==> src/rtl/rv32i_types.sv <==
// Shared fetch-stage types.
//   fetch_state_t   : fetch sequencer FSM states (IDLE, WAIT, SQUASH)
//   FETCH_BLK_BYTES : default fetch-block size in bytes (4 words of 4 bytes)
//   word_offset()   : word index of an address inside its fetch block
package rv32i_types;

    typedef enum logic [1:0] {
        IDLE   = 2'd0,
        WAIT   = 2'd1,
        SQUASH = 2'd2
    } fetch_state_t;

    localparam int FETCH_BLK_BYTES = 16;

    // Word index of addr within a block of fetch_width words (fetch_width is a power of two).
    function automatic logic [3:0] word_offset(input logic [31:0] addr, input int fetch_width);
        return 4'((addr >> 2) & 32'(fetch_width - 1));
    endfunction

endpackage

==> src/rtl/fetch_align.sv <==
// Aligns a returned fetch block to the requested PC and decides how many words to push.
// Ports:
//   rdata : returned block, word i at bits [32i+31:32i]
//   off   : word offset of the requested PC inside the block
//   space : free instruction-queue entries
//   take  : words to push = min(FETCH_WIDTH - off, min(space, FETCH_WIDTH))
//   data  : rdata shifted down by off words, words at and above take forced to zero
module fetch_align #(
    parameter int FETCH_WIDTH = 4,
    parameter int SPACE_W     = 4
) (
    input  logic [32*FETCH_WIDTH-1:0] rdata,
    input  logic [3:0]                off,
    input  logic [SPACE_W-1:0]        space,
    output logic [3:0]                take,
    output logic [32*FETCH_WIDTH-1:0] data
);

    logic [3:0] avail;
    logic [3:0] space_clamped;

    // Number of words that can be accepted from this block.
    always_comb begin
        avail = 4'(FETCH_WIDTH) - off;
        if (int'(space) > FETCH_WIDTH) begin
            space_clamped = 4'(FETCH_WIDTH);
        end else begin
            space_clamped = 4'(space);
        end
        if (space_clamped < avail) begin
            take = space_clamped;
        end else begin
            take = avail;
        end
    end

    // Word shift by off with zero fill above take.
    always_comb begin
        data = '0;
        for (int i = 0; i < FETCH_WIDTH; i++) begin
            if ((4'(i) < take) && ((int'(off) + i) < FETCH_WIDTH)) begin
                data[32*i +: 32] = rdata[32*(int'(off) + i) +: 32];
            end else begin
                data[32*i +: 32] = 32'd0;
            end
        end
    end

endmodule

==> src/rtl/fetch_sequencer.sv <==
// Fetch-stage controller: issues one aligned block read at a time at the current PC,
// pushes the useful returned words into the instruction queue and advances the PC by
// exactly the number of words pushed. A redirect squashes the in-flight read.
// Optional build macro FETCH_SEQ_PERF_EN adds saturating perf counters.
// Ports:
//   clk, rst               : clock, synchronous active-high reset
//   pc, redirect           : PC register value, mispredict redirect
//   imem_addr, imem_rmask  : registered read request (rmask 4'hF while outstanding)
//   imem_rdata, imem_resp  : returned block and completion pulse
//   iq_space               : free queue entries
//   iq_push/count/data/pc  : queue push (combinational in the response cycle)
//   move_pc, move_amount   : PC advance pulse and word count
//   perf_words/squash/stall: (FETCH_SEQ_PERF_EN only) saturating event counters
module fetch_sequencer
    import rv32i_types::*;
#(
    parameter int FETCH_WIDTH = FETCH_BLK_BYTES / 4,
    parameter int SPACE_W     = 4
) (
    input  logic                      clk,
    input  logic                      rst,
    input  logic [31:0]               pc,
    input  logic                      redirect,
    output logic [31:0]               imem_addr,
    output logic [3:0]                imem_rmask,
    input  logic [32*FETCH_WIDTH-1:0] imem_rdata,
    input  logic                      imem_resp,
    input  logic [SPACE_W-1:0]        iq_space,
    output logic                      iq_push,
    output logic [3:0]                iq_count,
    output logic [32*FETCH_WIDTH-1:0] iq_data,
    output logic [31:0]               iq_pc,
    output logic                      move_pc,
    output logic [3:0]                move_amount
`ifdef FETCH_SEQ_PERF_EN
    ,
    output logic [31:0]               perf_words,
    output logic [31:0]               perf_squash,
    output logic [31:0]               perf_stall
`endif
);

    localparam logic [31:0] ALIGN_MASK = ~32'(FETCH_WIDTH * 4 - 1);

    fetch_state_t              state;
    fetch_state_t              next_state;
    logic [31:0]               issue_pc;
    logic [3:0]                off;
    logic [3:0]                take;
    logic [32*FETCH_WIDTH-1:0] aligned_data;
    logic                      issue;

    assign off = word_offset(issue_pc, FETCH_WIDTH);

    fetch_align #(
        .FETCH_WIDTH (FETCH_WIDTH),
        .SPACE_W     (SPACE_W)
    ) u_align (
        .rdata (imem_rdata),
        .off   (off),
        .space (iq_space),
        .take  (take),
        .data  (aligned_data)
    );

    // State register.
    always_ff @(posedge clk) begin
        if (rst) begin
            state <= IDLE;
        end else begin
            state <= next_state;
        end
    end

    // Next-state logic; a response always ends the read, redirect only matters before it.
    always_comb begin
        next_state = state;
        issue      = 1'b0;
        case (state)
            IDLE: begin
                if (!redirect && (iq_space != '0)) begin
                    next_state = WAIT;
                    issue      = 1'b1;
                end else begin
                    next_state = IDLE;
                end
            end
            WAIT: begin
                if (imem_resp) begin
                    next_state = IDLE;
                end else if (redirect) begin
                    next_state = SQUASH;
                end else begin
                    next_state = WAIT;
                end
            end
            SQUASH: begin
                if (imem_resp) begin
                    next_state = IDLE;
                end else begin
                    next_state = SQUASH;
                end
            end
            default: begin
                next_state = IDLE;
            end
        endcase
    end

    // Push/move outputs; only a live response (WAIT, no redirect) with take>0 pushes.
    always_comb begin
        iq_push     = 1'b0;
        iq_count    = 4'd0;
        iq_data     = '0;
        iq_pc       = 32'd0;
        move_pc     = 1'b0;
        move_amount = 4'd0;
        if (!rst && (state == WAIT) && imem_resp && !redirect && (take != 4'd0)) begin
            iq_push     = 1'b1;
            iq_count    = take;
            iq_data     = aligned_data;
            iq_pc       = issue_pc;
            move_pc     = 1'b1;
            move_amount = take;
        end else begin
            iq_push     = 1'b0;
        end
    end

    // Request registers: captured at issue, held until the response arrives.
    always_ff @(posedge clk) begin
        if (rst) begin
            imem_addr  <= 32'd0;
            imem_rmask <= 4'h0;
            issue_pc   <= 32'd0;
        end else if (issue) begin
            imem_addr  <= pc & ALIGN_MASK;
            imem_rmask <= 4'hF;
            issue_pc   <= pc;
        end else if ((state != IDLE) && imem_resp) begin
            imem_rmask <= 4'h0;
        end else begin
            imem_rmask <= imem_rmask;
        end
    end

`ifdef FETCH_SEQ_PERF_EN
    logic [32:0] words_sum;
    assign words_sum = {1'b0, perf_words} + 33'(iq_count);

    // Saturating perf counters.
    always_ff @(posedge clk) begin
        if (rst) begin
            perf_words  <= 32'd0;
            perf_squash <= 32'd0;
            perf_stall  <= 32'd0;
        end else begin
            if (iq_push) begin
                perf_words <= words_sum[32] ? 32'hFFFF_FFFF : words_sum[31:0];
            end
            if ((state != IDLE) && imem_resp && !iq_push && (perf_squash != 32'hFFFF_FFFF)) begin
                perf_squash <= perf_squash + 32'd1;
            end
            if ((state == IDLE) && !redirect && (iq_space == '0) && (perf_stall != 32'hFFFF_FFFF)) begin
                perf_stall <= perf_stall + 32'd1;
            end
        end
    end
`endif

endmodule

==> config.mk <==
export PLATFORM = asap7
export DESIGN_NAME = fetch_sequencer
export DESIGN_NICKNAME = d
export VERILOG_FILES = /design/src/rtl/rv32i_types.sv /design/src/rtl/fetch_align.sv /design/src/rtl/fetch_sequencer.sv
export SDC_FILE = /design/constraint.sdc
export NUM_CORES = 1
export LEC_CHECK = 0
export BUFFER_PORTS_ARGS = -buffer_cell BUFx2_ASAP7_75t_R
export CORE_MARGIN = 1.2
export CORE_UTILIZATION = 50
export CORNER = WC
export DETAILED_ROUTE_END_ITERATION = 16
export PLACE_DENSITY = 0.92
export SLEW_MARGIN = 10
export SYNTH_ARGS = -nofsm -noshare
export SYNTH_HDL_FRONTEND = slang
export SYNTH_HIERARCHICAL = 1
export SYNTH_MINIMUM_KEEP_SIZE = 0
export SYNTH_SLANG_ARGS = --single-unit
export TNS_END_PERCENT = 50
==> constraint.sdc <==
# times in ps, capacitances in fF
create_clock -name clk -period 690 [get_ports clk]
set_input_delay 34.5 -clock clk [delete_from_list [all_inputs] [get_ports clk]]
set_output_delay 34.5 -clock clk [all_outputs]
set_load 2 [all_outputs]
==> asap7_excerpts/config.mk <==
# Some lines of asap7/config.mk
# A value set with ?= is a default, which the design's own settings replace.
export DONT_USE_CELLS          = *x1p*_ASAP7* *xp*_ASAP7*
export DONT_USE_CELLS          += SDF* ICG*
export IO_PLACER_H             ?= M4
export IO_PLACER_V             ?= M5
export MIN_ROUTING_LAYER       ?= M2
export MIN_CLK_ROUTING_LAYER   ?= M4
export MAX_ROUTING_LAYER       ?= M7
==> asap7_excerpts/tech.lef <==
# Some lines of asap7/lef/asap7_tech_1x_201209.lef
LAYER M1
  TYPE ROUTING ;
  DIRECTION VERTICAL ;
  PITCH 0.036 ;
  WIDTH 0.018 ;
END M1
LAYER M2
  TYPE ROUTING ;
  DIRECTION HORIZONTAL ;
  WIDTH 0.018 ;
  PITCH 0.045 0.036 ;
END M2
LAYER M3
  TYPE ROUTING ;
  DIRECTION VERTICAL ;
  PITCH 0.036 ;
  WIDTH 0.018 ;
END M3
LAYER M4
  TYPE ROUTING ;
  DIRECTION HORIZONTAL ;
  PITCH 0.048 ;
  WIDTH 0.024 ;
END M4
LAYER M5
  TYPE ROUTING ;
  DIRECTION VERTICAL ;
  PITCH 0.048 ;
  WIDTH 0.024 ;
END M5
LAYER M6
  TYPE ROUTING ;
  DIRECTION HORIZONTAL ;
  PITCH 0.064 ;
  WIDTH 0.032 ;
END M6
LAYER M7
  TYPE ROUTING ;
  DIRECTION VERTICAL ;
  PITCH 0.064 ;
  WIDTH 0.032 ;
  TYPE ROUTING ;
  DIRECTION VERTICAL ;
END M7
# Some lines of asap7/lef/asap7sc7p5t_28_R_1x_220121a.lef
SITE asap7sc7p5t
  CLASS CORE ;
  SIZE 0.054 BY 0.270 ;
END asap7sc7p5t
==> asap7_excerpts/setRC.tcl <==
# Some lines of asap7/setRC.tcl
# Resistance in kohm and capacitance in fF, per um of wire. Final timing uses extracted values instead.
set_layer_rc -layer M2 -resistance 4.62311E-02 -capacitance 1.84542E-01
set_layer_rc -layer M3 -resistance 3.63251E-02 -capacitance 1.53955E-01
set_layer_rc -layer M4 -resistance 2.03083E-02 -capacitance 1.89434E-01
set_layer_rc -layer M5 -resistance 1.93005E-02 -capacitance 1.71593E-01
set_layer_rc -layer M6 -resistance 1.18619E-02 -capacitance 1.76146E-01
set_layer_rc -layer M7 -resistance 1.25311E-02 -capacitance 1.47030E-01
set_wire_rc -signal -resistance 3.23151E-02 -capacitance 1.73323E-01
set_wire_rc -clock -resistance 5.13971E-02 -capacitance 1.44549E-01
==> asap7_excerpts/cells.lib <==
/* Excerpt of the cell library that the flow read, with its values unchanged. It holds, for a
   selection of cell families, the type with the most total area after synthesis of run 1. It also
   covers part of the worst setup path after synthesis of run 1. Some of that path's arcs have their
   delay table, with only the index points near the path's slews and loads. Of an arc's conditions,
   only those that set its delay on the path are kept. Further tables are examples, with their first
   few index points only. All files have the units and conditions of the first. Other cells,
   attributes and tables are omitted. */
/* asap7/lib/NLDM/asap7sc7p5t_AO_RVT_SS_nldm_211120.lib.gz */
library (asap7sc7p5t_AO_RVT_SS_nldm_211120) {
  delay_model : table_lookup;
  capacitive_load_unit (1,ff);
  leakage_power_unit : "1pW";
  time_unit : "1ps";
  voltage_unit : "1V";
  nom_temperature : 100;
  nom_voltage : 0.63;
  operating_conditions (PVT_0P63V_100C) {
    process : 1;
    temperature : 100;
    voltage : 0.63;
  }
  lu_table_template (delay_template_7x7_x1) {
    variable_1 : input_net_transition;
    variable_2 : total_output_net_capacitance;
  }
  power_lut_template (power_template_7x7_x1) {
    variable_1 : input_transition_time;
    variable_2 : total_output_net_capacitance;
  }
  cell (AO21x1_ASAP7_75t_R) {
    area : 0.08748;
    leakage_power () {
      value : 1595.57;
    }
    pin (Y) {
      direction : output;
      function : "(A1 * A2) + (B)";
      timing () {
        related_pin : "B";
        timing_sense : positive_unate;
        timing_type : combinational;
        when : "(!A1 * A2)";
        cell_fall (delay_template_7x7_x1) {
          index_1 ("20, 40");
          index_2 ("0.72, 1.44");
          values ( \
            "34.9007, 39.5338", \
            "39.6074, 44.2429" \
          );
        }
      }
      internal_power () {
        related_pin : "B";
        when : "(!A1 * !A2)";
        rise_power (power_template_7x7_x1) {
          index_1 ("5, 10");
          index_2 ("0.72, 1.44");
          values ( \
            "0.0825674, 0.085276", \
            "0.0801757, 0.0829891" \
          );
        }
      }
    }
    pin (A1) {
      direction : input;
      capacitance : 0.514506;
    }
    pin (A2) {
      direction : input;
      capacitance : 0.528252;
    }
    pin (B) {
      direction : input;
      capacitance : 0.529141;
    }
  }
}
/* asap7/lib/NLDM/asap7sc7p5t_INVBUF_RVT_SS_nldm_220122.lib.gz */
library (asap7sc7p5t_INVBUF_RVT_SS_nldm_211120) {
  lu_table_template (delay_template_7x7_x1) {
    variable_1 : input_net_transition;
    variable_2 : total_output_net_capacitance;
  }
  cell (BUFx2_ASAP7_75t_R) {
    area : 0.0729;
    pin (Y) {
      direction : output;
      function : "A";
      timing () {
        related_pin : "A";
        timing_sense : positive_unate;
        timing_type : combinational;
        cell_fall (delay_template_7x7_x1) {
          index_1 ("20, 40");
          index_2 ("1.44, 2.88, 5.76");
          values ( \
            "32.9584, 37.607, 45.5072", \
            "39.9892, 44.6455, 52.5143" \
          );
        }
      }
    }
    pin (A) {
      direction : input;
      capacitance : 0.5065;
    }
  }
}
/* asap7/lib/NLDM/asap7sc7p5t_SEQ_RVT_SS_nldm_220123.lib */
library (asap7sc7p5t_SEQ_RVT_SS_nldm_220123) {
  lu_table_template (delay_template_7x7) {
    variable_1 : input_net_transition;
    variable_2 : total_output_net_capacitance;
  }
  cell (DFFHQNx1_ASAP7_75t_R) {
    area : 0.2916;
    leakage_power () {
      value : 3148.24;
    }
    pin (QN) {
      direction : output;
      function : "IQN";
      timing () {
        related_pin : "CLK";
        timing_sense : non_unate;
        timing_type : rising_edge;
        cell_rise (delay_template_7x7) {
          index_1 ("5, 10");
          index_2 ("0.72, 1.44");
          values ( \
            "68.8935, 76.5347", \
            "70.7005, 78.3365" \
          );
        }
      }
    }
    pin (CLK) {
      direction : input;
      capacitance : 0.446638;
    }
    pin (D) {
      direction : input;
      capacitance : 0.524726;
    }
    ff (IQN,IQNN) {
      clocked_on : "CLK";
      next_state : "!D";
    }
  }
}
/* asap7/lib/NLDM/asap7sc7p5t_SIMPLE_RVT_SS_nldm_211120.lib.gz */
library (asap7sc7p5t_SIMPLE_RVT_SS_nldm_211120) {
  lu_table_template (delay_template_7x7_x1) {
    variable_1 : input_net_transition;
    variable_2 : total_output_net_capacitance;
  }
  power_lut_template (power_template_7x7_x1) {
    variable_1 : input_transition_time;
    variable_2 : total_output_net_capacitance;
  }
  cell (AND2x2_ASAP7_75t_R) {
    area : 0.08748;
    leakage_power () {
      value : 2258.46;
    }
    pin (Y) {
      direction : output;
      function : "(A * B)";
      internal_power () {
        related_pin : "B";
        rise_power (power_template_7x7_x1) {
          index_1 ("5, 10");
          index_2 ("1.44, 2.88, 5.76");
          values ( \
            "0.138848, 0.144898, 0.150271", \
            "0.13715, 0.142799, 0.148319" \
          );
        }
      }
    }
    pin (A) {
      direction : input;
      capacitance : 0.447496;
    }
    pin (B) {
      direction : input;
      capacitance : 0.490388;
    }
  }
  cell (OR3x1_ASAP7_75t_R) {
    area : 0.08748;
    pin (Y) {
      direction : output;
      function : "(A) + (B) + (C)";
      timing () {
        related_pin : "C";
        timing_sense : positive_unate;
        timing_type : combinational;
        cell_fall (delay_template_7x7_x1) {
          index_1 ("10, 20, 40, 80");
          index_2 ("0.72, 1.44, 2.88");
          values ( \
            "44.2832, 49.8127, 58.8612", \
            "46.2898, 51.8108, 60.8392", \
            "49.9615, 55.4759, 64.4735", \
            "55.8616, 61.5917, 70.8082" \
          );
        }
      }
    }
    pin (A) {
      direction : input;
      capacitance : 0.549179;
    }
    pin (B) {
      direction : input;
      capacitance : 0.510903;
    }
    pin (C) {
      direction : input;
      capacitance : 0.511424;
    }
  }
}
# Word-level counts from Yosys, hierarchy flattened
# Cells that the tools add are included.
[word_totals] ff_bits=66 inputBits=168 output_inout_bits=206 wordCells=60
[op_classes] n_addsub=4 magnitude_cmp=10 eq_ne=2 n_shift=4 muxes=19 n_reduce_logical=17
[op_table] cell="$shiftx 128x32->32" n=3
[op_table] cell="$mux 32" n=5
[op_table] cell="$mux 128" n=1
[op_table] cell="$shiftx 128x8->32" n=1
[op_table] cell="$lt 32x4->1 const B" n=3
[op_table] cell="$mux 4" n=5
[op_table] cell="$logic_and 1x1->1" n=10
[op_table] cell="$lt 1x4->1 const A" n=2
[op_table] cell="$lt 2x4->1 const A" n=2
[op_table] cell="$reduce_bool 4->1" n=2
[op_table] cell="$add 2x2->3 const B" n=2
[op_table] cell="$mux 2" n=3
[op_table] cell="$pmux 2 s3" n=1
[op_table] cell="$gt 4x3->1 const B" n=1
[op_table] cell="$lt 4x4->1" n=1
[op_table] cell="$mux 1" n=4
[op_table] cell="$reduce_bool 2->1" n=2
[op_table] cell="$sub 3x2->4 const A" n=1
[op_table] cell="$add 2x1->3 const B" n=1
[op_table] cell="$lt 2x3->1 const B" n=1
[op_table] cell="$eq 2x1->1 const B" n=1
[op_table] cell="$eq 2x2->1 const B" n=1
[op_table] cell="$logic_not 1->1" n=2
[op_table] cell="$logic_not 2->1" n=1

# Logic depth before layout (Yosys ltp)
# Gate-level depths: netlist of run 1.
[depth] word_depth=8 mapped_depth=14 mapped_depth_nobuf=9

# Cells and area by module
# Netlist of run 1, hierarchy kept.
[by_module_without_submodules] mod="fetch_align" n_inst=1 cells_per_inst=553 area_per_inst_um2=52.648
[by_module_without_submodules] mod="fetch_sequencer" n_inst=1 cells_per_inst=436 area_per_inst_um2=45.912

# Worst setup path before layout of run 1
# No wires, ideal clock.
[synth_path] path_type="register to output" start="register issue_pc[2]" end="output port move_pc" arrival_ps=621.6 required_time_ps=655.5 slack_ps=34.0 path_stages_with_launch=14 n_path_buf=5 cell_sequence="DFFHQNx1 > INVx2 > BUFx6f > OR2x2 > OR3x1 > AO21x1 > OA211x2 > AO21x1 > OR4x1 > BUFx2 > BUFx2 > BUFx2 > AND2x2 > BUFx2"
[synth_between] elab_chain_cells=6
[synth_lines] element="start, declared" line_no="fetch_sequencer.sv:47" rtl="logic [31:0] issue_pc;"
[synth_lines] element="start signal, assigned" line_no="fetch_sequencer.sv:139" rtl="issue_pc <= pc;"
[synth_lines] element="$sub 3x2->4 (*)" line_no="fetch_align.sv:24" rtl="avail = 4'(FETCH_WIDTH) - off;"
[synth_lines] element="$lt 4x4->1" line_no="fetch_align.sv:30" rtl="if (space_clamped < avail) begin"
[synth_lines] element="$mux 4 (*)" line_no="fetch_align.sv:30"
[synth_lines] element="via take[1]" line_no="fetch_sequencer.sv:49" rtl="logic [3:0] take;"
[synth_lines] element="$reduce_bool 4->1 (*)" line_no="fetch_sequencer.sv:118" rtl="if (!rst && (state == WAIT) && imem_resp && !redirect && (take != 4'd0)) begin"
[synth_lines] element="$logic_and 1x1->1 (*)" line_no="fetch_sequencer.sv:118"
[synth_lines] element="$mux 1 (*)"
[synth_lines] element="end, declared" line_no="fetch_sequencer.sv:33" rtl="output logic move_pc,"
# Mark *: on every way through the listed nets, which the timed path passes. The rest lies on a longest branch.

# Worst setup path in the final report of run 1
[layout_path] start="register issue_pc[2]" end="output port iq_data[13]"
[layout_between] elab_chain_cells=7 elab_cells_between_ends=11
[layout_lines] element="$sub 3x2->4 (*)" line_no="fetch_align.sv:24"
[layout_lines] element="$lt 4x4->1" line_no="fetch_align.sv:30"
[layout_lines] element="$mux 4 (*)" line_no="fetch_align.sv:30"
[layout_lines] element="via take[1]" line_no="fetch_sequencer.sv:49"
[layout_lines] element="$lt 1x4->1" line_no="fetch_align.sv:41" rtl="if ((4'(i) < take) && ((int'(off) + i) < FETCH_WIDTH)) begin"
[layout_lines] element="$logic_and 1x1->1" line_no="fetch_align.sv:41"
[layout_lines] element="$mux 32" line_no="fetch_align.sv:41"
[layout_lines] element="$mux 128 (*)" line_no="fetch_sequencer.sv:118"
[layout_lines] element="end, declared" line_no="fetch_sequencer.sv:31" rtl="output logic [32*FETCH_WIDTH-1:0] iq_data,"
# Marks and branches as above.

# Use of the excerpt's cells after synthesis of run 1
[synth_cell_usage] cell="AND2x2" n=203 area_um2=17.758
[synth_cell_usage] cell="AO21x1" n=137 area_um2=11.985
[synth_cell_usage] cell="DFFHQNx1" n=35 area_um2=10.206
[synth_cell_usage] cell="BUFx2" n=122 area_um2=8.894
[synth_cell_usage] cell="OR3x1" n=2 area_um2=0.175
[synth_cell_usage] cell="other types (24)" n=490 area_um2=49.543
[synth_cell_usage] cell="total" n=989 area_um2=98.561

# Cell delays on the worst setup path before layout of run 1
# No wires, ideal clock.
[synth_path_start] path_type="register to output" launch_clock_arrival_ps=0.0
[synth_arcs] cell="DFFHQNx1" arc="CLK -> QN" edges="rise -> rise" in_slew_ps=0.0 fanout=1 load_fF=1.11 cell_delay_ps=71.2 out_arrival_ps=71.2
[synth_arcs] cell="INVx2" arc="A -> Y" edges="rise -> fall" in_slew_ps=34.0 fanout=3 load_fF=2.14 cell_delay_ps=18.3 out_arrival_ps=89.5
[synth_arcs] cell="BUFx6f" arc="A -> Y" edges="fall -> fall" in_slew_ps=18.7 fanout=10 load_fF=5.76 cell_delay_ps=31.7 out_arrival_ps=121.3
[synth_arcs] cell="OR2x2" arc="A -> Y" edges="fall -> fall" in_slew_ps=17.0 fanout=3 load_fF=1.91 cell_delay_ps=40.4 out_arrival_ps=161.6
[synth_arcs] cell="OR3x1" arc="C -> Y" edges="fall -> fall" in_slew_ps=20.1 fanout=1 load_fF=0.51 cell_delay_ps=44.7 out_arrival_ps=206.3
[synth_arcs] cell="AO21x1" arc="A1 -> Y" edges="fall -> fall" in_slew_ps=16.7 fanout=6 load_fF=3.13 cell_delay_ps=46.8 out_arrival_ps=253.1
[synth_arcs] cell="OA211x2" arc="B -> Y" edges="fall -> fall" in_slew_ps=38.1 fanout=2 load_fF=1.33 cell_delay_ps=63.5 out_arrival_ps=316.6
[synth_arcs] cell="AO21x1" arc="B -> Y" edges="fall -> fall" in_slew_ps=24.0 fanout=2 load_fF=0.94 cell_delay_ps=37.3 out_arrival_ps=353.9
[synth_arcs] cell="OR4x1" arc="C -> Y" edges="fall -> fall" in_slew_ps=18.2 fanout=1 load_fF=0.51 cell_delay_ps=56.5 out_arrival_ps=410.4
[synth_arcs] cell="BUFx2" arc="A -> Y" edges="fall -> fall" in_slew_ps=20.1 fanout=8 load_fF=4.05 cell_delay_ps=40.9 out_arrival_ps=451.2
[synth_arcs] cell="BUFx2" arc="A -> Y" edges="fall -> fall" in_slew_ps=27.4 fanout=10 load_fF=5.06 cell_delay_ps=46.2 out_arrival_ps=497.4
[synth_arcs] cell="BUFx2" arc="A -> Y" edges="fall -> fall" in_slew_ps=32.3 fanout=10 load_fF=4.99 cell_delay_ps=47.7 out_arrival_ps=545.1
[synth_arcs] cell="AND2x2" arc="B -> Y" edges="fall -> fall" in_slew_ps=32.0 fanout=2 load_fF=2.51 cell_delay_ps=41.5 out_arrival_ps=586.6
[synth_arcs] cell="BUFx2" arc="A -> Y" edges="fall -> fall" in_slew_ps=20.6 fanout=1 load_fF=2.00 cell_delay_ps=35.0 out_arrival_ps=621.5
[synth_path_end] arrival_ps=621.5 required_time_ps=655.5 slack_ps=34.0

==> flow_summary_export.csv, run 1 <==
group,metric,value,unit
power,power_frac_seq,0.222,
placed_design,gp_congestion,0.606,
logic_synthesis,post-synth-top-count-cell,"AND2x2",
setup_path,startpoint,"issue_pc[2]",
route,via_count,10200,
logic_synthesis,synth_top_area_frac,0.180,
timing,final_hold_viol_count,0,
route,drc,0,
setup_path,crit_slowest_cell,"DFFHQNx1",
setup_path,slowest_delay,89,ps
timing,rsz0062_at_grt,"yes",
power,switchingPower,91.2,uW
cells_and_area,nets,1417,
logic_synthesis,synth_area,98.6,um2
floorplanning,die-area,270,um2
power,comb_power_share,0.640,
route,drt-m2-wl,976,um
logic_synthesis,synth_compound_area_frac,0.260,
cells_and_area,fillCellCount,963,
route,dr_wl_m3,1.53,mm
floorplanning,ios,374,
route,vias_per_cell,7.54,
setup_path,critPathLaunchType,"flop",
logic_synthesis,avgSynthCellArea,0.0997,um2
timing,fmax,1460,MHz
placed_design,port_buffers,367,
timing,post-route-period-util,0.994,
global_routing,grt_max_degree,126,
placed_design,dpl_cell_area,111,um2
logic_synthesis,synth-warning-count,33,
logic_synthesis,synth_cell_types,29,
logic_synthesis,ys.flop_type,"DFFHQNx1",
power,pwr-share-clk,0.138,
logic_synthesis,synth_simple_gate_area_frac,0.403,
setup_path,cp_max_fo,23,
setup_path,cp-end-kind,"primary output",
logic_synthesis,synth_comb_area_leader,"simple AND/OR/NAND/NOR gates",
logic_synthesis,ys_ff_latch,35,
hold_path,hp-start,"pc[29]",
setup_path,cp_data_arrival_time,651,ps
setup_path,path_class,"reg2out",
cells_and_area,area_growth,22.5,%
floorplanning,die_x,16.4,um
setup_path,cp_top_family,"simple AND/OR/NAND/NOR gates",
logic_synthesis,synth_common_cells,"AND2x2 (203), AND3x1 (202), AO21x1 (137), BUFx2 (122), OA211x2 (70)",
route,routed-wl-m4,599,um
clock_tree,cts_max_path_buffers,2,
setup_path,crit_required,656,ps
setup_path,crit_buf_inv,4,
hold_path,hold_class,"in2reg",
power,vdd_ir_drop_max,0.00107,V
clock_tree,clock_sinks,35,
logic_synthesis,synth_top_area_cell,"AND2x2",
power,intPower,152,uW
power,power_leakage,2.02,uW
timing,relSlewSlack,0.267,
power,switching_share,0.372,
clock_tree,cts_tree,"done",
route,first_iter_violations,311,
clock_tree,clk_latency,79,ps
route,ant_nets,0,
logic_synthesis,yosys-top-cells-area,"AND2x2 (18%), AND3x1 (18%), AO21x1 (12%)",
global_routing,grtUsageTotal,0.129,
floorplanning,core,193,um2
timing,worst_pin_slew,235,ps
cells_and_area,diodes,0,
placed_design,place_hpwl,2.32,mm
logic_synthesis,async_flop_share,0,
clock_tree,cts.clk_slew.worst_paths,33,ps
setup_path,path_cells,"INVx3 > OR2x2 > OR3x1 > AO21x2 > OA211x2 > AO21x1 > OR4x2 > BUFx6f > BUFx12f > AND3x1 > BUFx3",
power,power.density,2030,nW/um2
route,first_pass_iters,4,
logic_synthesis,ys_seq_area_frac,0.104,
cells_and_area,final_util,0.627,
clock_tree,cts_buffers,5,
global_routing,grt_pass1_vias,8780,
route,drt-total-wl,3.36,mm
cells_and_area,drive_above_1_share,0.642,
cells_and_area,postLayoutCellArea,121,um2
global_routing,grt-ovfl-total,0,
timing,period_minus_slack,686,ps
timing,setup_viol,0,
status,status,"finished, final reports clean",
global_routing,grt_pass1_wl,4.53,mm
route,wire_per_inst,2.48,um
logic_synthesis,synthAdderAreaFrac,0,
clock_tree,cts_root_buf,"BUFx4",
run,max-cap-violations,0,
floorplanning,start_util,0.512,
floorplanning,rows,51,
setup_path,r2r_start,"state[0]",
timing,finClkSkew,4.61,ps
logic_synthesis,syn_inst,989,
timing,slew_viol_final,0,
floorplanning,die_h,16.4,um
logic_synthesis,synth_xor_area_frac,0.00325,
clock_tree,htree_levels,2,
-- cell type report --
cell class                 count  area [um2]  area share
clock inverter                 1      0.0729    0.000604
sequential                    35        10.2      0.0845
timing repair buffer         447        37.7       0.313
tap                          102        2.97      0.0246
multi-input combinational    703        65.8       0.545
clock buffer                   7       0.831     0.00688
inverter                      42        2.46      0.0204
tie                           15       0.656     0.00543
-- final timing paths --
| path | end | slack, ps | cells past startpoint |
|---|---|---|---|
| worst min register to register | issue_pc[13] | 116 | 2 |
| worst max register to register | issue_pc[29] | 263 | 4 |
| worst max-delay path | iq_data[13] | 4 | 11 |
| worst min-delay path | issue_pc[29] | 5 | 2 |
-- flip-flops by register name, indices dropped and copies added (netlist names) --
signal and cells:
imem_rmask 1, state 2, issue_pc 32
-- cells in the final DEF, fill, tap and decap left out, types with 2 or more instances in the layout --
| master | synthesis | layout |
|---|---|---|
| AO21x1 | 137 | 136 |
| NOR2x1 | 5 | 5 |
| BUFx3 | 18 | 120 |
| BUFx24 | 0 | 2 |
| AOI21x1 | 2 | 2 |
| INVx3 | 8 | 12 |
| AND3x1 | 202 | 202 |
| AO22x1 | 32 | 32 |
| BUFx12f | 0 | 9 |
| BUFx4 | 0 | 6 |
| OAI21x1 | 3 | 3 |
| OR2x2 | 34 | 34 |
| OR4x1 | 3 | 2 |
| AND2x2 | 203 | 202 |
| INVx1 | 14 | 13 |
| AND4x2 | 2 | 2 |
| TIELOx1 | 2 | 15 |
| BUFx2 | 122 | 304 |
| BUFx6f | 65 | 9 |
| OA211x2 | 70 | 70 |
| INVx2 | 20 | 17 |
| DFFHQNx1 | 35 | 35 |
| OR3x1 | 2 | 2 |
-- power by group through the flow --
stage	logic, uW	clock network, uW	registers, uW
after CTS	145	33.8	54.5
after floorplan	133	0	55.9
final	157	33.8	54.5
after detailed placement	138	0	56.1
after global routing	162	35.3	54.6
after global placement	137	0	56.0
-- cells by family (layout without fill, tap and decap cells) --
group                  count (synthesis)  after routing
AO/OA/AOI/OAI                        248            248
XOR/XNOR                               2              2
buffers and inverters                249            497
flip-flops                            35             35
other                                  2             15
AND/OR/NAND/NOR                      453            453
-- layer usage --
layer	vias up	GRT usage	share of wire
M6	0	0	0
M7	-	0	0
M3	1142	0.253	0.46
M5	0	0.0527	0.073
M4	218	0.0618	0.18
M2	5047	0.266	0.29
M1	3791	-	-
-- through the flow --
stage | cells | setup slack, ps | total power, uW | TNS [ps] | hold slack (ps)
5_1_grt | 1352 | -10.0 | 252 | -492 | 0.998
3_5_place_dp | 1284 | 43.6 | 194 | 0 | 81.5
3_3_place_gp | 1284 | 52.9 | 193 | 0 | 79.4
6_report | 1352 | 4.10 | 245 | 0 | 4.80
2_1_floorplan | 1002 | 34.0 | 189 | 0 | 50.9
4_1_cts | 1311 | 0.356 | 233 | 0 | 0.00214
-- timing repair --
action	4_1_cts	5_1_grt
hold buffers	5	28
endpoints found under the setup margin	162	141
pin swaps	1	62
setup buffers	11	6
endpoints found under the hold margin	5	28
gates cloned	3	5
resized for setup	27	137
No activity file was read; power rests on OpenSTA's default activity.
==> run 2, diff against run 1 <==
GPL_TIMING_DRIVEN = 0   (was default)
SETUP_SLACK_MARGIN = 50.0   (was default)
==> run 2 against run 1 <==
Net effect:
- hold slack improved by 14 ps
- global-route usage up 2.1 points
- final cell count is 11% higher
- flip-flop and latch count unchanged
- clock power is 7.7% lower
- die area stayed put
- the run now ends with setup timing unresolved
- non-clock buffer count is 148 higher
- routed wire length is 6.0% higher
- core utilization grew 7.0 points
==> flow_summary_export.csv, run 2 (synthesis results as in run 1) <==
group,metric,value,unit
timing,post-route-period-util,1.04,
timing,fin_setup_tns,-2087,ps
power,power_frac_seq,0.202,
power,intPower,170,uW
power,pwr-share-clk,0.116,
setup_path,crit_required,656,ps
global_routing,grtUsageTotal,0.150,
setup_path,r2r_setup_slack,324,ps
route,drc,0,
cells_and_area,top_register,"issue_pc",
status,status,"finished with violations",
floorplanning,die_h,16.4,um
cells_and_area,area_growth,36.2,%
cells_and_area,postLayoutCellArea,134,um2
clock_tree,cts_tree,"done",
setup_path,cp_data_arrival_time,680,ps
placed_design,dp_cells,1471,
run,max-cap-violations,0,
timing,relSlewSlack,0.698,
timing,finClkSkew,5.15,ps
route,ant_nets,0,
floorplanning,die_x,16.4,um
timing,whs,18.4,ps
placed_design,gp_congestion,0.613,
route,wire_per_inst,2.37,um
cells_and_area,drive_above_1_share,0.678,
timing,fmax,1400,MHz
floorplanning,rows,51,
power,power_leakage,2.35,uW
route,via_count,10700,
route,vias_per_cell,7.16,
global_routing,grt-ovfl-total,0,
placed_design,port_buffers,367,
hold_path,hold_depth,4,
setup_path,path_class,"reg2out",
cells_and_area,largest_reg_flops,32,
global_routing,grt_pass1_wl,5.16,mm
placed_design,place_hpwl,2.92,mm
route,first_iter_violations,230,
power,power.density,2000,nW/um2
cells_and_area,diodes,0,
timing,setup_slack,-25.0,ps
hold_path,hp-start,"imem_resp",
power,comb_power_share,0.681,
cells_and_area,top_regs,"issue_pc (32), state (2), imem_rmask (1)",
setup_path,r2r-end,"issue_pc[29]",
power,finalPower,269,uW
clock_tree,clk_latency,80,ps
placed_design,dpl_cell_area,129,um2
timing,slew_viol_final,0,
route,drt-total-wl,3.56,mm
cells_and_area,fillCellCount,1055,
power,switchingPower,96.4,uW
setup_path,r2r_start,"state[0]",
setup_path,critPathLaunchType,"flop",
global_routing,grt_pass1_vias,9731,
timing,period_minus_slack,715,ps
setup_path,ff2ff_path_depth,5,
clock_tree,cts_buffers,5,
timing,rsz0062_at_grt,"yes",
timing,final_hold_viol_count,0,
cells_and_area,final_common_cell,"BUFx2",
clock_tree,htree_levels,2,
setup_path,startpoint,"issue_pc[2]",
power,vdd_ir_drop_max,0.000845,V
clock_tree,cts_max_path_buffers,2,
floorplanning,ios,374,
status,violations,"setup timing",
setup_path,cp-end-kind,"primary output",
setup_path,cp_max_fo,6,
floorplanning,die-area,270,um2
timing,worst_pin_slew,96.8,ps
floorplanning,start_util,0.512,
hold_path,hold_class,"in2reg",
global_routing,grt_max_degree,12,
clock_tree,cts_root_buf,"BUFx4",
cells_and_area,layout_common_cells,"BUFx2 (469), AND3x1 (202), AND2x2 (201)",
timing,setup_viol,161,
cells_and_area,fin_cells,1500,
floorplanning,core,193,um2
cells_and_area,nets,1565,
power,switching_share,0.359,
clock_tree,clock_sinks,35,
route,first_pass_iters,4,
hold_path,worst_hold_path.endpoint,"state[1]",
clock_tree,cts.clk_slew.worst_paths,34,ps
run 2: changes by cell type in the layout (fill, tap and decap cells not counted), moves of 2 or more:
cell | before | now
BUFx24 | 2 | 0
BUFx3 | 120 | 35
BUFx6f | 9 | 80
INVx2 | 17 | 20
INVx3 | 12 | 8
BUFx4f | 1 | 6
BUFx2 | 304 | 469
run 2: metal layers:
metal,track usage,vias up,wire length [um]
M2,0.305,5353,1060
M7,0,-,0
M6,0,0,3
M4,0.0648,233,618
M5,0.0546,6,241
M1,-,4087,-
M3,0.307,1068,1630
run 2: how the worst max path moves through the flow:
stage | end | cells after the start
3_5_place_dp | move_pc | 14
2_1_floorplan | move_pc | 13
4_1_cts | iq_data[62] | 13
5_1_grt | move_pc | 14
6_report | iq_data[64] | 13
3_3_place_gp | move_pc | 14
run 2: per-stage QoR:
step	utilization	setup WS [ps]
after global placement	0.669	-19.3
after global routing	0.697	-34.7
final	0.697	-25.0
after floorplan	-	50.6
after detailed placement	0.669	-22.6
after CTS	0.691	-17.0
run 2: worst max-delay path, cell delays in order (launching register included):
cell,delay (ps)
DFFHQNx1,85
INVx2,17
BUFx6f,29
OR2x2,37
OR3x1,42
AO21x2,46
OA211x2,63
AO21x1,42
OR4x1,61
BUFx6f,36
BUFx6f,36
BUFx6f,31
AND3x1,33
BUFx2,38
run 2: cell type report:
cell class,count,area (um2),area share
Multi-Input combinational cell,703,65.9,0.490
Timing Repair Buffer,388,28.9,0.215
Buffer,207,22.5,0.168
Sequential cell,35,10.2,0.0760
Tap cell,102,2.97,0.0221
Inverter,42,2.36,0.0176
Clock buffer,8,0.816,0.00608
Tie cell,15,0.656,0.00489
run 2: timing repair:
item,in CTS,in global routing
gates cloned,3,0
pin swaps,7,1
resized for setup,71,20
setup buffers,10,5
hold buffers,3,0
endpoints found under the setup margin,162,162
hold endpoints to repair,2,0
run 2: power by group through the flow:
stage               Combinational (uW)  Clock (uW)  Sequential, uW
floorplan                          133           0            55.9
global placement                   167           0            56.0
detailed placement                 169           0            56.1
CTS                                178        31.3            54.4
global route                       189        32.8            54.6
finish                             183        31.2            54.4
==> run 3, diff against run 2 <==
CTS_CLUSTER_SIZE = 20   (was default)
clock period = 780 ps   (was 690 ps; I/O delays follow)
==> run 3 against run 2 <==
Net effect:
- the run now ends clean
- final area decreased by 0.68%
- largest power group unchanged
- clock power fell by 12%
- first-iteration DRC count shrank 0.43%
- global-route usage decreased by 0.19 points
- total power is 12% lower
- sequential share of layout area up 0.052 points
==> flow_summary_export.csv, run 3 (synthesis results as in run 1) <==
group,metric,value,unit
hold_path,worst_hold_path.endpoint,"issue_pc[13]",
power,power.density,1770,nW/um2
global_routing,grtUsageTotal,0.148,
timing,relSlewSlack,0.701,
route,wire_per_inst,2.39,um
placed_design,place_hpwl,2.90,mm
setup_path,crit_path_frequent_cell,"BUFx6f",
cells_and_area,top_regs,"issue_pc (32), state (2), imem_rmask (1)",
floorplanning,start_util,0.512,
route,drc,0,
setup_path,r2r-end,"issue_pc[30]",
cells_and_area,top_register,"issue_pc",
setup_path,critPathLaunchType,"flop",
clock_tree,clk_latency,79,ps
power,vdd_ir_drop_max,0.000833,V
global_routing,grt_max_degree,12,
clock_tree,clock_sinks,35,
hold_path,hold_depth,3,
clock_tree,cts_max_path_buffers,2,
setup_path,crit_slowest_cell,"DFFHQNx1",
cells_and_area,layout_common_cells,"BUFx2 (477), AND2x2 (201), AND3x1 (200)",
cells_and_area,nets,1560,
route,first_iter_violations,229,
setup_path,cp_data_arrival_time,682,ps
setup_path,ff2ff_path_depth,5,
route,ant_nets,0,
clock_tree,cts_root_buf,"BUFx4",
route,drt-total-wl,3.57,mm
setup_path,r2r_setup_slack,418,ps
timing,post-route-period-util,0.924,
cells_and_area,fillCellCount,1074,
setup_path,startpoint,"issue_pc[2]",
setup_path,crit_required,741,ps
floorplanning,die_h,16.4,um
timing,worst_pin_slew,95.5,ps
floorplanning,core,193,um2
cells_and_area,drive_above_1_share,0.678,
floorplanning,ios,374,
timing,fin_setup_tns,0,ps
floorplanning,die_x,16.4,um
cells_and_area,final_common_cell,"BUFx2",
setup_path,cp-end-kind,"primary output",
placed_design,dp_worst_setup_slack,37.8,ps
cells_and_area,diodes,0,
setup_path,r2r_start,"state[0]",
setup_path,slowest_delay,83,ps
floorplanning,die-area,270,um2
timing,slew_viol_final,0,
cells_and_area,largest_reg_flops,32,
timing,setup_slack,59.3,ps
cells_and_area,area_growth,35.3,%
clock_tree,cts.clk_slew.worst_paths,32,ps
timing,final_hold_viol_count,0,
timing,rsz0062_at_grt,"yes",
power,finalPower,237,uW
route,via_count,10600,
hold_path,hp-start,"pc[13]",
setup_path,cp_max_fo,10,
route,vias_per_cell,7.08,
placed_design,port_buffers,367,
power,power_leakage,2.32,uW
timing,period_minus_slack,721,ps
setup_path,path_class,"reg2out",
global_routing,grt_pass1_wl,5.08,mm
floorplanning,rows,51,
placed_design,dp_cells,1471,
route,first_pass_iters,4,
timing,finClkSkew,4.05,ps
setup_path,path_cells,"INVx2 > BUFx6f > OR2x2 > OR3x1 > AO21x2 > BUFx3 > OA21x2 > AO21x1 > OR4x1 > BUFx6f > BUFx3 > BUFx6f > AND3x1 > BUFx2",
clock_tree,cts_tree,"done",
placed_design,gp_congestion,0.630,
global_routing,grt-ovfl-total,0,
clock_tree,htree_levels,2,
hold_path,hold_class,"in2reg",
status,status,"finished, final reports clean",
cells_and_area,fin_cells,1495,
timing,fmax,1390,MHz
timing,setup_viol,0,
clock_tree,cts_buffers,5,
global_routing,grt_pass1_vias,9687,
run,max-cap-violations,0,
-- run 3: changes by cell type in the layout (fill, tap and decap cells not counted), sizes merged --
cell / before / now
BUF: 603 / 598
-- run 3: critical path: cells and delay by family (launching register included) --
kind            cells  cell delay (ps)
flops               1               83
simple gates        4              176
buf+inv             7              224
compound gates      3              114
-- run 3: through the flow --
step | hold WS [ps] | utilization | instance area (um2)
6_report | 5.59 | 0.692 | 133
5_1_grt | 2.32 | 0.692 | 133
4_1_cts | 3.68 | 0.680 | 131
3_5_place_dp | 85.6 | 0.669 | 129
3_3_place_gp | 83.6 | 0.669 | 129
2_1_floorplan | 55.4 | - | 99.1
-- run 3: what timing repair did --
| action | CTS | global route |
|---|---|---|
| cloned | 0 | 3 |
| endpoints found under the hold margin | 2 | 0 |
| gates resized for setup | 21 | 51 |
| hold buffers | 2 | 0 |
| pin swaps | 4 | 4 |
| endpoints found under the setup margin | 162 | 161 |
| setup buffers | 7 | 4 |
-- run 3: cell type report --
cell class,instances,area [um2],share of cell area
tap,102,2.97,0.0223
tie,15,0.656,0.00492
inverter,42,2.36,0.0177
sequential,35,10.2,0.0765
clock buffer,8,0.816,0.00612
buffer,207,22.1,0.166
multi-input combinational,703,66.0,0.495
timing repair buffer,383,28.3,0.212
-- run 3: worst max-delay path by stage --
stage                       end  slack, ps
floorplan               move_pc        119
CTS                     move_pc         41
detailed placement      move_pc         38
global placement        move_pc         40
finish              iq_data[16]         59
global route        iq_data[21]         36
-- run 3: routing by layer --
layer / vias up / wire (um) / global-route usage
M1: 4077 / - / -
M2: 5248 / 1030 / 0.295
M3: 1032 / 1670 / 0.306
M4: 227 / 645 / 0.0718
M5: 2 / 220 / 0.0488
M6: 0 / 0 / 0
M7: - / 0 / 0
-- run 3: power breakdown --
part	total [uW]	internal, uW	switching [uW]
sequential	48.1	46.2	1.84
clock	27.6	13.6	13.9
combinational	161	89.1	69.7
total	237	149	85.5
